## src/rtl/keypad_scan_ctrl.sv

```systemverilog
// keypad_scan_ctrl
// Scans a 4x4 active-low matrix keypad one column at a time, debounces
// press and release on a divided scan tick, reports each accepted key as
// a one-hot code with a valid pulse, and builds a three-digit BCD entry
// (clear / backspace / enter) that is committed to the display path.
module keypad_scan_ctrl #(
   parameter int CLK_DIV  = 50000,
   parameter int DEBOUNCE = 10
) (
   input  logic        clk,
   input  logic        rst,
   input  logic [3:0]  row,
   output logic [3:0]  col,
   output logic [15:0] key_onehot,
   output logic        key_valid,
   output logic [11:0] digits,
   output logic [1:0]  digit_count,
   output logic [11:0] entry,
   output logic        entry_valid
);

   localparam int DIV_W = (CLK_DIV > 1) ? $clog2(CLK_DIV) : 1;
   localparam int DEB_W = $clog2(DEBOUNCE + 1);

   localparam logic [DIV_W-1:0] DIV_LAST = DIV_W'(CLK_DIV - 1);
   localparam logic [DEB_W-1:0] DEB_DONE = DEB_W'(DEBOUNCE);
   localparam logic [DEB_W-1:0] DEB_REL  = DEB_W'(DEBOUNCE - 1);
   localparam logic [DEB_W-1:0] DEB_ONE  = DEB_W'(1);

   localparam logic [3:0] KEY_CLEAR = 4'd12;
   localparam logic [3:0] KEY_BKSP  = 4'd4;
   localparam logic [3:0] KEY_ENTER = 4'd0;

   typedef enum logic [1:0] {
      ST_SCAN,
      ST_DEBOUNCE,
      ST_PRESSED,
      ST_RELEASE
   } state_t;

   // True when exactly one of the four active-low lines is asserted.
   function automatic logic single_low(input logic [3:0] v);
      return (v == 4'b1110) || (v == 4'b1101) ||
             (v == 4'b1011) || (v == 4'b0111);
   endfunction

   // Position of the low line in a single-low vector.
   function automatic logic [1:0] low_index(input logic [3:0] v);
      logic [1:0] idx;
      case (v)
         4'b1101: idx = 2'd1;
         4'b1011: idx = 2'd2;
         4'b0111: idx = 2'd3;
         default: idx = 2'd0;
      endcase
      return idx;
   endfunction

   // Next column in the scan order 1110 -> 1101 -> 1011 -> 0111.
   function automatic logic [3:0] rotate_col(input logic [3:0] v);
      return {v[2:0], v[3]};
   endfunction

   // Key index to {is_digit, bcd value}; non-digit keys return 0.
   function automatic logic [4:0] key_digit(input logic [3:0] k);
      logic [4:0] d;
      case (k)
         4'd3:    d = 5'h10;
         4'd7:    d = 5'h11;
         4'd6:    d = 5'h12;
         4'd5:    d = 5'h13;
         4'd11:   d = 5'h14;
         4'd10:   d = 5'h15;
         4'd9:    d = 5'h16;
         4'd15:   d = 5'h17;
         4'd14:   d = 5'h18;
         4'd13:   d = 5'h19;
         default: d = 5'h00;
      endcase
      return d;
   endfunction

   logic [3:0]       row_meta_p0;
   logic [3:0]       row_s;
   logic [DIV_W-1:0] div_cnt;
   logic             tick;

   state_t           state, state_nxt;
   logic [3:0]       col_nxt;
   logic [3:0]       cap_row, cap_row_nxt;
   logic [1:0]       cap_col, cap_col_nxt;
   logic [DEB_W-1:0] stab_cnt, stab_nxt;

   logic [3:0]       key_idx;
   logic [4:0]       key_dig;

   assign tick    = (div_cnt == DIV_LAST);
   assign key_idx = {cap_col, low_index(cap_row)};
   assign key_dig = key_digit(key_idx);

   // Two-flop synchronizer for the asynchronous row lines.
   always_ff @(posedge clk) begin
      if (rst) begin
         row_meta_p0 <= 4'hF;
         row_s       <= 4'hF;
      end else begin
         row_meta_p0 <= row;
         row_s       <= row_meta_p0;
      end
   end

   // Free-running scan tick divider, active in every FSM state.
   always_ff @(posedge clk) begin
      if (rst) begin
         div_cnt <= '0;
      end else if (tick) begin
         div_cnt <= '0;
      end else begin
         div_cnt <= div_cnt + DIV_W'(1);
      end
   end

   // Scan FSM state register together with column drive and debounce state.
   always_ff @(posedge clk) begin
      if (rst) begin
         state    <= ST_SCAN;
         col      <= 4'b1110;
         cap_row  <= 4'hF;
         cap_col  <= 2'd0;
         stab_cnt <= '0;
      end else begin
         state    <= state_nxt;
         col      <= col_nxt;
         cap_row  <= cap_row_nxt;
         cap_col  <= cap_col_nxt;
         stab_cnt <= stab_nxt;
      end
   end

   // Next-state logic: scan, press debounce, single press cycle, release debounce.
   always_comb begin
      state_nxt   = state;
      col_nxt     = col;
      cap_row_nxt = cap_row;
      cap_col_nxt = cap_col;
      stab_nxt    = stab_cnt;
      case (state)
         ST_SCAN: begin
            if (tick) begin
               if (single_low(row_s)) begin
                  // Hold this column while the press is qualified.
                  cap_row_nxt = row_s;
                  cap_col_nxt = low_index(col);
                  stab_nxt    = DEB_ONE;
                  state_nxt   = ST_DEBOUNCE;
               end else begin
                  // Idle or ghosting pattern: keep scanning.
                  col_nxt = rotate_col(col);
               end
            end
         end
         ST_DEBOUNCE: begin
            if (stab_cnt >= DEB_DONE) begin
               state_nxt = ST_PRESSED;
            end else if (tick) begin
               if (row_s == cap_row) begin
                  stab_nxt = stab_cnt + DEB_ONE;
               end else begin
                  stab_nxt  = '0;
                  col_nxt   = rotate_col(col);
                  state_nxt = ST_SCAN;
               end
            end
         end
         ST_PRESSED: begin
            stab_nxt  = '0;
            state_nxt = ST_RELEASE;
         end
         ST_RELEASE: begin
            if (tick) begin
               if (row_s == 4'hF) begin
                  if (stab_cnt >= DEB_REL) begin
                     stab_nxt  = '0;
                     col_nxt   = rotate_col(col);
                     state_nxt = ST_SCAN;
                  end else begin
                     stab_nxt = stab_cnt + DEB_ONE;
                  end
               end else begin
                  // Any bounce back to pressed restarts the release count.
                  stab_nxt = '0;
               end
            end
         end
         default: begin
            state_nxt = ST_SCAN;
         end
      endcase
   end

   // Key report and digit-entry actions, applied once per accepted press.
   always_ff @(posedge clk) begin
      if (rst) begin
         key_onehot  <= '0;
         key_valid   <= 1'b0;
         digits      <= '0;
         digit_count <= '0;
         entry       <= '0;
         entry_valid <= 1'b0;
      end else begin
         key_valid   <= 1'b0;
         entry_valid <= 1'b0;
         if (state == ST_PRESSED) begin
            key_valid  <= 1'b1;
            key_onehot <= 16'd1 << key_idx;
            if (key_dig[4]) begin
               // A full entry silently drops further digits.
               if (digit_count != 2'd3) begin
                  digits      <= {digits[7:0], key_dig[3:0]};
                  digit_count <= digit_count + 2'd1;
               end
            end else if (key_idx == KEY_CLEAR) begin
               digits      <= '0;
               digit_count <= '0;
            end else if (key_idx == KEY_BKSP) begin
               if (digit_count != 2'd0) begin
                  digits      <= {4'h0, digits[11:4]};
                  digit_count <= digit_count - 2'd1;
               end
            end else if (key_idx == KEY_ENTER) begin
               // Enter always commits, even an empty entry.
               entry       <= digits;
               entry_valid <= 1'b1;
               digits      <= '0;
               digit_count <= '0;
            end
         end
      end
   end

   // Structural invariants of the column drive and the valid pulses.
   always_comb begin
      a_col_single_low: assert (rst !== 1'b0 || single_low(col));
   end

   a_key_valid_pulse: assert property (@(posedge clk) disable iff (rst)
      key_valid |=> !key_valid);

   a_entry_valid_pulse: assert property (@(posedge clk) disable iff (rst)
      entry_valid |=> !entry_valid);

endmodule

```

## config.mk

```make
export PLATFORM = asap7
export DESIGN_NAME = keypad_scan_ctrl
export DESIGN_NICKNAME = d
export VERILOG_FILES = /design/src/rtl/keypad_scan_ctrl.sv
export SDC_FILE = /design/constraint.sdc
export NUM_CORES = 1
export LEC_CHECK = 0
export ABC_AREA = 1
export BUFFER_PORTS_ARGS = -buffer_cell BUFx2_ASAP7_75t_R
export CAP_MARGIN = 10
export CORE_ASPECT_RATIO = 1.2
export CORE_UTILIZATION = 35
export CORNER = TC
export CTS_BUF_LIST = BUFx4_ASAP7_75t_R BUFx8_ASAP7_75t_R
export DETAILED_ROUTE_END_ITERATION = 10
export PLACE_DENSITY = 0.53
export SLEW_MARGIN = 20
export SYNTH_ARGS = -nofsm -noshare
export SYNTH_HDL_FRONTEND = slang
export SYNTH_SLANG_ARGS = --single-unit
```

## constraint.sdc

```tcl
# times in ps, capacitances in fF
create_clock -name clk -period 280 [get_ports clk]
set_input_delay 42 -clock clk [delete_from_list [all_inputs] [get_ports clk]]
set_output_delay 42 -clock clk [all_outputs]
set_load 2 [all_outputs]
```

Word level (Yosys, flattened, before mapping)

Memories as Yosys holds them, arrays and structs flattened.
Cells that the tools add are included.

Memories kept: 1
Word-level logic and storage cells: 117
Bits in read-only memories: 80
Input bits: 6
Output and inout port bits: 48
Register bits after elaboration: 84

Add/subtract/negate cells: 4
Reduce and logical (&&, ||, !) cells: 16
$lt $le $gt $ge: 2
Shifts and indexed selects: 1
Bitwise operators: 4
Muxes and demuxes: 43
Equal/unequal tests: 32

Memory list:

| name            | words | bits a word | rd ports | clocked after memory_dff | wr ports | RTL line | text |
|---|---|---|---|---|---|---|---|
| (no name shown) | 16    | 5           | 1        | 0                        | 0        | 67       | `case (k)` |

Operator list:

| cell                    | number |
|---|---|
| $mux W12                | 6 |
| $mux W4                 | 16 |
| $eq A4 B4 Y1 const B    | 9 |
| $mux W2                 | 14 |
| $ne A2 B2 Y1 const B    | 10 |
| $add A16 B1 Y16 const B | 1 |
| $eq A16 B16 Y1 const B  | 1 |
| $eq A4 B3 Y1 const B    | 4 |
| $pmux W4 S4             | 1 |
| $shl A1 B4 Y16 const A  | 1 |
| $pmux W2 S3             | 2 |
| $pmux W4 S3             | 1 |
| $reduce_and A5 Y1       | 2 |
| $reduce_and A9 Y1       | 1 |
| $ge A4 B4 Y1 const B    | 2 |
| $pmux W2 S4             | 1 |
| $reduce_and A7 Y1       | 1 |
| $ne A3 B3 Y1 const B    | 2 |
| $reduce_or A5 Y1        | 1 |
| $add A4 B1 Y4 const B   | 1 |
| $eq A2 B2 Y1 const B    | 2 |
| $eq A4 B4 Y1            | 1 |
| $logic_not A4 Y1        | 1 |
| $ne A4 B3 Y1 const B    | 1 |
| 14 further kinds        | 20 |

Logic depth before layout (Yosys ltp)

Gate-level depths: netlist of the first run.

Depth in word-level cells: 7
Depth in mapped cells: 10
Depth with buffers taken out: 9

Worst setup path before layout of the first run

OpenSTA, ideal clock, no wires.

Path kind: register to register
Start: register cap_row[1]
End: register digit_count[1]
Slack: -17.3 ps
Stages on the path, launching flop included: 10
Data required time: 259.6 ps
Buffers on the path: 1
Clock period less this slack: 297.3 ps
Library setup time: 20.4 ps
Data arrival time: 276.9 ps
Cell sequence: DFFHQNx1 -> INVx5 -> NAND2x2 -> AOI21x1 -> NOR3x2 -> AOI21x1 -> NAND2x2 -> BUFx12f -> AND2x4 -> NOR2x2

Longest elaborated chain between the ends: 6
Elaborated cells between the ends (all ways): 15
Those cells by class: eq/ne: 7; mux: 4; reduce/logical: 3; memory: 1

Ends and longest elaborated chain:

| element                                                | RTL line | text |
|---|---|---|
| start, declared                                        | 90       | `logic [3:0] cap_row, cap_row_nxt;` |
| start signal, assigned                                 | 134      | `cap_row <= cap_row_nxt;` |
| $eq A4 B3 Y1 or $eq A4 B4 Y1 (tied branches)           | 50       | `case (v)` |
| $pmux W2 S3 *                                          | 50       |  |
| branches (longest 4 deep; another with $mem_v2 Z16 W5) | --       |  |
| end signal, assigned                                   | 220      | `digit_count <= digit_count + 2'd1;` |
| end signal, assigned                                   | 228      | `digit_count <= digit_count - 2'd1;` |
| end, declared                                          | 17       | `output logic [1:0] digit_count,` |

Every way passes the cells marked *.
A chain may end at the register's enable or synchronous reset.

Worst setup path in the final report of the first run

Start: register cap_row[1]
End: register entry[5]

Longest elaborated chain between the ends: 5
Elaborated cells between the ends (all ways): 12
Those cells by class: eq/ne: 5; mux: 1; bitwise: 3; reduce/logical: 2; memory: 1

Ends and longest elaborated chain:

| element                                      | RTL line | text |
|---|---|---|
| $eq A4 B3 Y1 or $eq A4 B4 Y1 (tied branches) | 50       |  |
| $pmux W2 S3 *                                | 50       |  |
| $mem_v2 Z16 W5, or another cell as far along | --       |  |
| $not A1 Y1 (no source line)                  | --       |  |
| $reduce_and A5 Y1 (no source line) *         | --       |  |
| end signal, assigned                         | 232      | `entry <= digits;` |
| end, declared                                | 18       | `output logic [11:0] entry,` |

Every way passes the cells marked *; elsewhere a longest branch is shown, timed or not.

==> impl_metrics.json, run 1 <==
{
  "status": "finished, final reports clean",
  "avgSynthCellArea_sq_um": 0.125,
  "clk_latency_ps": 66,
  "initial_core_util_pct": 35.7,
  "finalNonFillerCells": 769,
  "synth_fp_nets": 555,
  "p_leak_nw": 80.7,
  "die_w_um": 14.8,
  "cp-start-kind": "flop",
  "ys_warn_count": 1,
  "dp.cells": 746,
  "die-area_sq_um": 257,
  "end_kind": "flop",
  "finalNetCount": 658,
  "grt_first_pass_wirelength_um": 2120,
  "firstDrtPassIters": 3,
  "synth_ff_type": "DFFHQNx1",
  "drive_gt1_share_pct": 38.4,
  "io_pins": 54,
  "drtIter0Drc": 50,
  "syn_area_sq_um": 68.9,
  "path_clk_slew_ps": 28,
  "relSlewSlack_pct": 67.9,
  "yosys_register_bits": 84,
  "fin_util_pct": 42.4,
  "final_area_sq_um": 81.6,
  "ys_seq_area_share_pct": 35.6,
  "yosysTopAreaCellShare_pct": 35.6,
  "n_antenna_cell": 0,
  "fin_crit_sh_pct": 99.1,
  "grt_setup_unrepaired": "true",
  "synthArstFlopShare_pct": 0,
  "skew_ps": 5.22,
  "yosysUniqueCellTypes": 36,
  "htreeDepth": 3,
  "final-hold-violation-count": 0,
  "critical_path_class": "reg2reg",
  "slew_violations": 0,
  "syn2layout_area_growth_pct": 18.6,
  "min_period_ps": 278,
  "gp_congestion": 0.535,
  "die_h_um": 17.4,
  "fmax_mhz": 3600,
  "routed_wl_um": 1280,
  "place_area_sq_um": 79.1,
  "synth_commonest_cells": "DFFHQNx1, INVx1, NOR2x1",
  "worstMarginPinSlew_ps": 103,
  "grt_overflow_total": 0,
  "cts-root-buf": "BUFx4",
  "row_count": 56,
  "vias": 4593,
  "power_density_mw_per_mm2": 9900,
  "syn_inst": 549,
  "peakVddDrop_mv": 2.17,
  "antenna_left": 0,
  "portBuffers": 53,
  "crit_required_ps": 333,
  "min_path_type": "in2reg",
  "routedWlPerCell_um": 1.67,
  "setup_violations": 0,
  "grt_max_degree": 24,
  "synth_top_area_cell": "DFFHQNx1",
  "final.setup.tns_ps": 0,
  "grt_use_total_pct": 6.44,
  "cts_tree": "built",
  "core_sq_um": 193,
  "cts_buffers": 9,
  "viasPerCell": 5.97,
  "clockBufferDepth": 2,
  "max_cap_violations": 0,
  "post-route-drc-count": 0,
  "grt_pass1_vias": 4525,
  "hpwl_um": 1030,
  "holdWs_ps": 11.4,
  "cts_sinks": 84,
  "synth.area.top_cells": "DFFHQNx1, NOR2x1, NAND2x1, OAI21x1, INVx1",
  "worstPathArrival_ps": 331,
  "cp_max_fo": 7
}
==> sequential cells by signal, indices dropped and copies added (netlist names) <==
signal,flops
digits,12
cap_row,4
row_meta_p0,4
stab_cnt,4
cap_col,2
entry_valid,1
key_valid,1
row_s,4
key_onehot,16
col,4
state,2
div_cnt,16
entry,12
digit_count,2
==> stage by stage <==
step,setup WS [ps],power [mW]
after CTS,-1.03,0.814
after global placement,0.291,0.615
after floorplan,-10.8,0.573
final,2.44,0.808
after global routing,-5.69,0.837
after detailed placement,-4.07,0.616
==> cell usage in the layout, fill, tap and decap left out, drive strengths merged, types with 13 or more instances in the layout <==
master  count
NAND3      15
BUF       122
AND2       33
NAND2      59
INV        98
AO21       13
DFFHQN     84
AOI21      26
NOR2       78
OA21       29
OAI21      35
AND3       20
==> cell families after synthesis <==
kind of cell,synth area share (%)
flip-flops,35.6
AND/OR/NAND/NOR,32.9
XOR/XNOR,2.56
buffers and inverters,9.29
AO/OA/AOI/OAI,19.6
==> per-layer routing <==
metal	GRT usage, %	wire length [um]	up-vias
M1	-	-	1940
M2	14.0	524	2498
M3	13.6	667	120
M4	1.42	53	35
M5	2.27	39	0
M6	0	0	0
M7	0	0	-
==> power by group <==
part	switching [mW]	total, mW	internal, mW
logic	0.110	0.200	0.0900
clock network	0.128	0.207	0.0784
registers	0.0162	0.402	0.386
total	0.254	0.808	0.554
==> final timing paths <==
path,from,end,slack (ps),cells past startpoint
worst max-delay path,cap_row[1],entry[5],2,9
worst min-delay path,row[2],row_meta_p0[2],11,3
worst max register to register,cap_row[1],entry[5],2,9
worst min register to register,row_meta_p0[1],row_s[1],45,1
==> area by class of cell <==
class                   instances  area (sq um)
fillers                       992           111
multi-input cells             352          38.1
flip-flops and latches         84          24.5
repair buffers                112          9.61
inverters                      93          4.36
well taps                     112          3.27
clock buffers                  10          1.09
clock inverters                 6         0.656
==> worst max-delay path, stage by stage, from the launching register on <==
cell and delay [ps]:
DFFHQNx2 82, NOR2x1 20, INVx2 12, NOR2x2 21
BUFx6f 23, NOR2x2 15, NAND2x2 24, BUFx6f 24
OA21x2 21, OA21x2 21
==> repair_timing <==
action / 4_1_cts / 5_1_grt
resized for setup: 2 / 7
hold endpoints to repair: 4 / 0
setup endpoints to repair: 7 / 28
pin swaps: 1 / 9
cloned: 0 / 1
hold buffers: 4 / 0
setup buffers: 0 / 2
Note: power is estimated with default switching activity, not from simulation.
==> run 2, diff against run 1 <==
--- a/config.mk
+++ b/config.mk
@@ -5,10 +5,10 @@
 export SDC_FILE = /design/constraint.sdc
 export NUM_CORES = 1
 export LEC_CHECK = 0
-export ABC_AREA = 1
 export BUFFER_PORTS_ARGS = -buffer_cell BUFx2_ASAP7_75t_R
 export CAP_MARGIN = 10
 export CORE_ASPECT_RATIO = 1.2
+export CORE_MARGIN = 1.2
 export CORE_UTILIZATION = 35
 export CORNER = TC
 export CTS_BUF_LIST = BUFx4_ASAP7_75t_R BUFx8_ASAP7_75t_R
==> impl_metrics.json, run 2 <==
{
  "htreeDepth": 3,
  "cts-root-buf": "BUFx4",
  "clockBufferDepth": 2,
  "slew_violations": 0,
  "final_common_cell": "DFFHQNx1",
  "routed_wl_um": 1210,
  "fin_crit_sh_pct": 107,
  "power_uw": 589,
  "hpwl_um": 882,
  "setup_violations": 31,
  "yosysTopAreaCellShare_pct": 41.2,
  "cts_buffers": 9,
  "post-route-drc-count": 0,
  "wl_m2_um": 480,
  "p_sw_uw": 145,
  "n_antenna_cell": 0,
  "swShare_pct": 24.7,
  "die-area_sq_um": 238,
  "wl_m4_um": 49,
  "finalNetCount": 586,
  "cp-start-kind": "flop",
  "grt_overflow_total": 0,
  "synth_fp_nets": 467,
  "drtIter0Drc": 87,
  "yosysUniqueCellTypes": 33,
  "vias": 4350,
  "grt_pass1_vias": 4130,
  "ys_seq_area_share_pct": 41.2,
  "core_sq_um": 166,
  "crit_required_ps": 346,
  "largestRegisters": "div_cnt: 16 flops, key_onehot: 16 flops",
  "row_count": 52,
  "min_period_ps": 299,
  "crit_start": "div_cnt[3]",
  "end_kind": "flop",
  "synth_commonest_cells": "DFFHQNx1, INVx1, NAND2x1",
  "grt_use_total_pct": 6.31,
  "synth.area.top_cells": "DFFHQNx1, NAND2x1, OA211x2, INVx1, OAI22x1",
  "clk_latency_ps": 66,
  "fmax_mhz": 3350,
  "relSlewSlack_pct": 66.4,
  "clkPwrFrac_pct": 34.5,
  "grt_setup_unrepaired": "true",
  "portBuffers": 53,
  "synth_ff_type": "DFFHQNx1",
  "violations": "setup timing",
  "yosysMostFrequentCell": "DFFHQNx1",
  "die_h_um": 16.7,
  "status": "complete, but fails checks",
  "firstDrtPassIters": 4,
  "max_cap_violations": 0,
  "antenna_left": 0,
  "path_clk_slew_ps": 28,
  "p_leak_nw": 82.8,
  "path_buf_inv": 2,
  "syn_inst": 461,
  "final_cell_mix": "DFFHQNx1, BUFx3, INVx1, BUFx2, NAND2x1",
  "io_pins": 54,
  "min_from": "row[2]",
  "cts_tree": "built",
  "cts_sinks": 84,
  "power_density_mw_per_mm2": 7870,
  "initial_core_util_pct": 35.8,
  "combPwrFrac_pct": 4.8,
  "cp_slowest_cell": "DFFHQNx1",
  "skew_ps": 5.15,
  "finalWorstSetupSlack_ps": -18.8,
  "gp_congestion": 0.530,
  "reg2reg_from": "div_cnt[3]",
  "p_int_uw": 443,
  "final-hold-violation-count": 0,
  "grt_first_pass_wirelength_um": 1960,
  "drive_gt1_share_pct": 46.3,
  "syn2layout_area_growth_pct": 25.9,
  "viasPerCell": 6.31,
  "synth_top_area_cell": "DFFHQNx1",
  "yosys_register_bits": 84,
  "routedWlPerCell_um": 1.76,
  "worstPathArrival_ps": 365,
  "cp_cell_sequence": "OR4x2 > OR4x1 > BUFx3 > NOR3x2 > BUFx3 > OA211x2 > XNOR2x2 > AND2x2",
  "grt_max_degree": 53,
  "cpMostUsedCell": "BUFx3",
  "avgSynthCellArea_sq_um": 0.129,
  "syn_area_sq_um": 59.4,
  "pre_cts_slack_ps": -25.3,
  "die_w_um": 14.3,
  "final.setup.tns_ps": -281,
  "critical_path_class": "reg2reg",
  "p_seq_share_pct": 60.6,
  "worstMarginPinSlew_ps": 108,
  "crit_family": "simple AND/OR/NAND/NOR gates",
  "min_path_type": "in2reg",
  "ys_warn_count": 1,
  "synthArstFlopShare_pct": 0,
  "peakVddDrop_mv": 2.44,
  "cp_max_fo": 7,
  "critPathMaxStageDelay_ps": 57,
  "m3WireLength_um": 638
}
## run 2: repair_timing
item | in CTS | in global routing
hold endpoints to repair | 4 | 1
setup buffers | 6 | 5
resized for setup | 12 | 6
pin swaps | 20 | 19
gates cloned | 3 | 0
endpoints found under the setup margin | 32 | 42
hold buffers | 4 | 1
## run 2: routing by layer
metal	vias to the layer above	part of all wire, %	global-route usage, %
M1	1789	-	-
M7	-	0	0
M2	2350	40	13.0
M3	165	53	13.8
M5	0	3.6	2.39
M4	46	4.0	1.36
M6	0	0	0
## run 2: layout make-up
type	count	area (sq um)
fillers	869	91.3
clock inverters	6	0.481
inverters	67	2.97
clock buffers	10	1.02
flip-flops and latches	84	24.5
repair buffers	140	12.2
well taps	104	3.03
multi-input cells	278	30.5
## run 2: final timing paths
kind / to / slack, ps / cells past startpoint
worst max register to register: state[0] / -19 / 8
worst min register to register: row_s[0] / 44 / 1
worst max-delay path: state[0] / -19 / 8
worst min-delay path: row_meta_p0[2] / 13 / 3
## run 2: power by group through the flow
| stage | Clock, mW | Combinational (mW) | Sequential (mW) |
|---|---|---|---|
| after floorplan | 0 | 0.0174 | 0.372 |
| after global placement | 0 | 0.0262 | 0.372 |
| after detailed placement | 0 | 0.0262 | 0.372 |
| after CTS | 0.207 | 0.0276 | 0.357 |
| after global routing | 0.217 | 0.0299 | 0.357 |
| final | 0.203 | 0.0284 | 0.357 |
## run 2: per-stage QoR
stage / instance area (sq um) / hold WS (ps) / instances / utilization, %
after CTS: 74.1 / 1.50 / 684 / 44.6
after global routing: 74.8 / 8.65 / 689 / 45.0
after global placement: 70.4 / 46.3 / 655 / 42.4
after detailed placement: 70.4 / 46.1 / 655 / 42.4
final: 74.8 / 12.8 / 689 / 45.0
after floorplan: 59.6 / 45.7 / 461 / -
## run 2: worst min-delay path, cell delays in order
cell,delay (ps)
BUFx2,15
BUFx2,17
OR2x2,21
## run 2: kinds of logic after synthesis
logic type                Yosys count  share of synthesized area (%)
AOI/OAI and AO/OA                 108                           21.6
buffers and inverters              99                           9.18
xor gates and xnor gates           11                           2.97
and+or+nand+nor                   159                           25.0
DFF                                84                           41.2
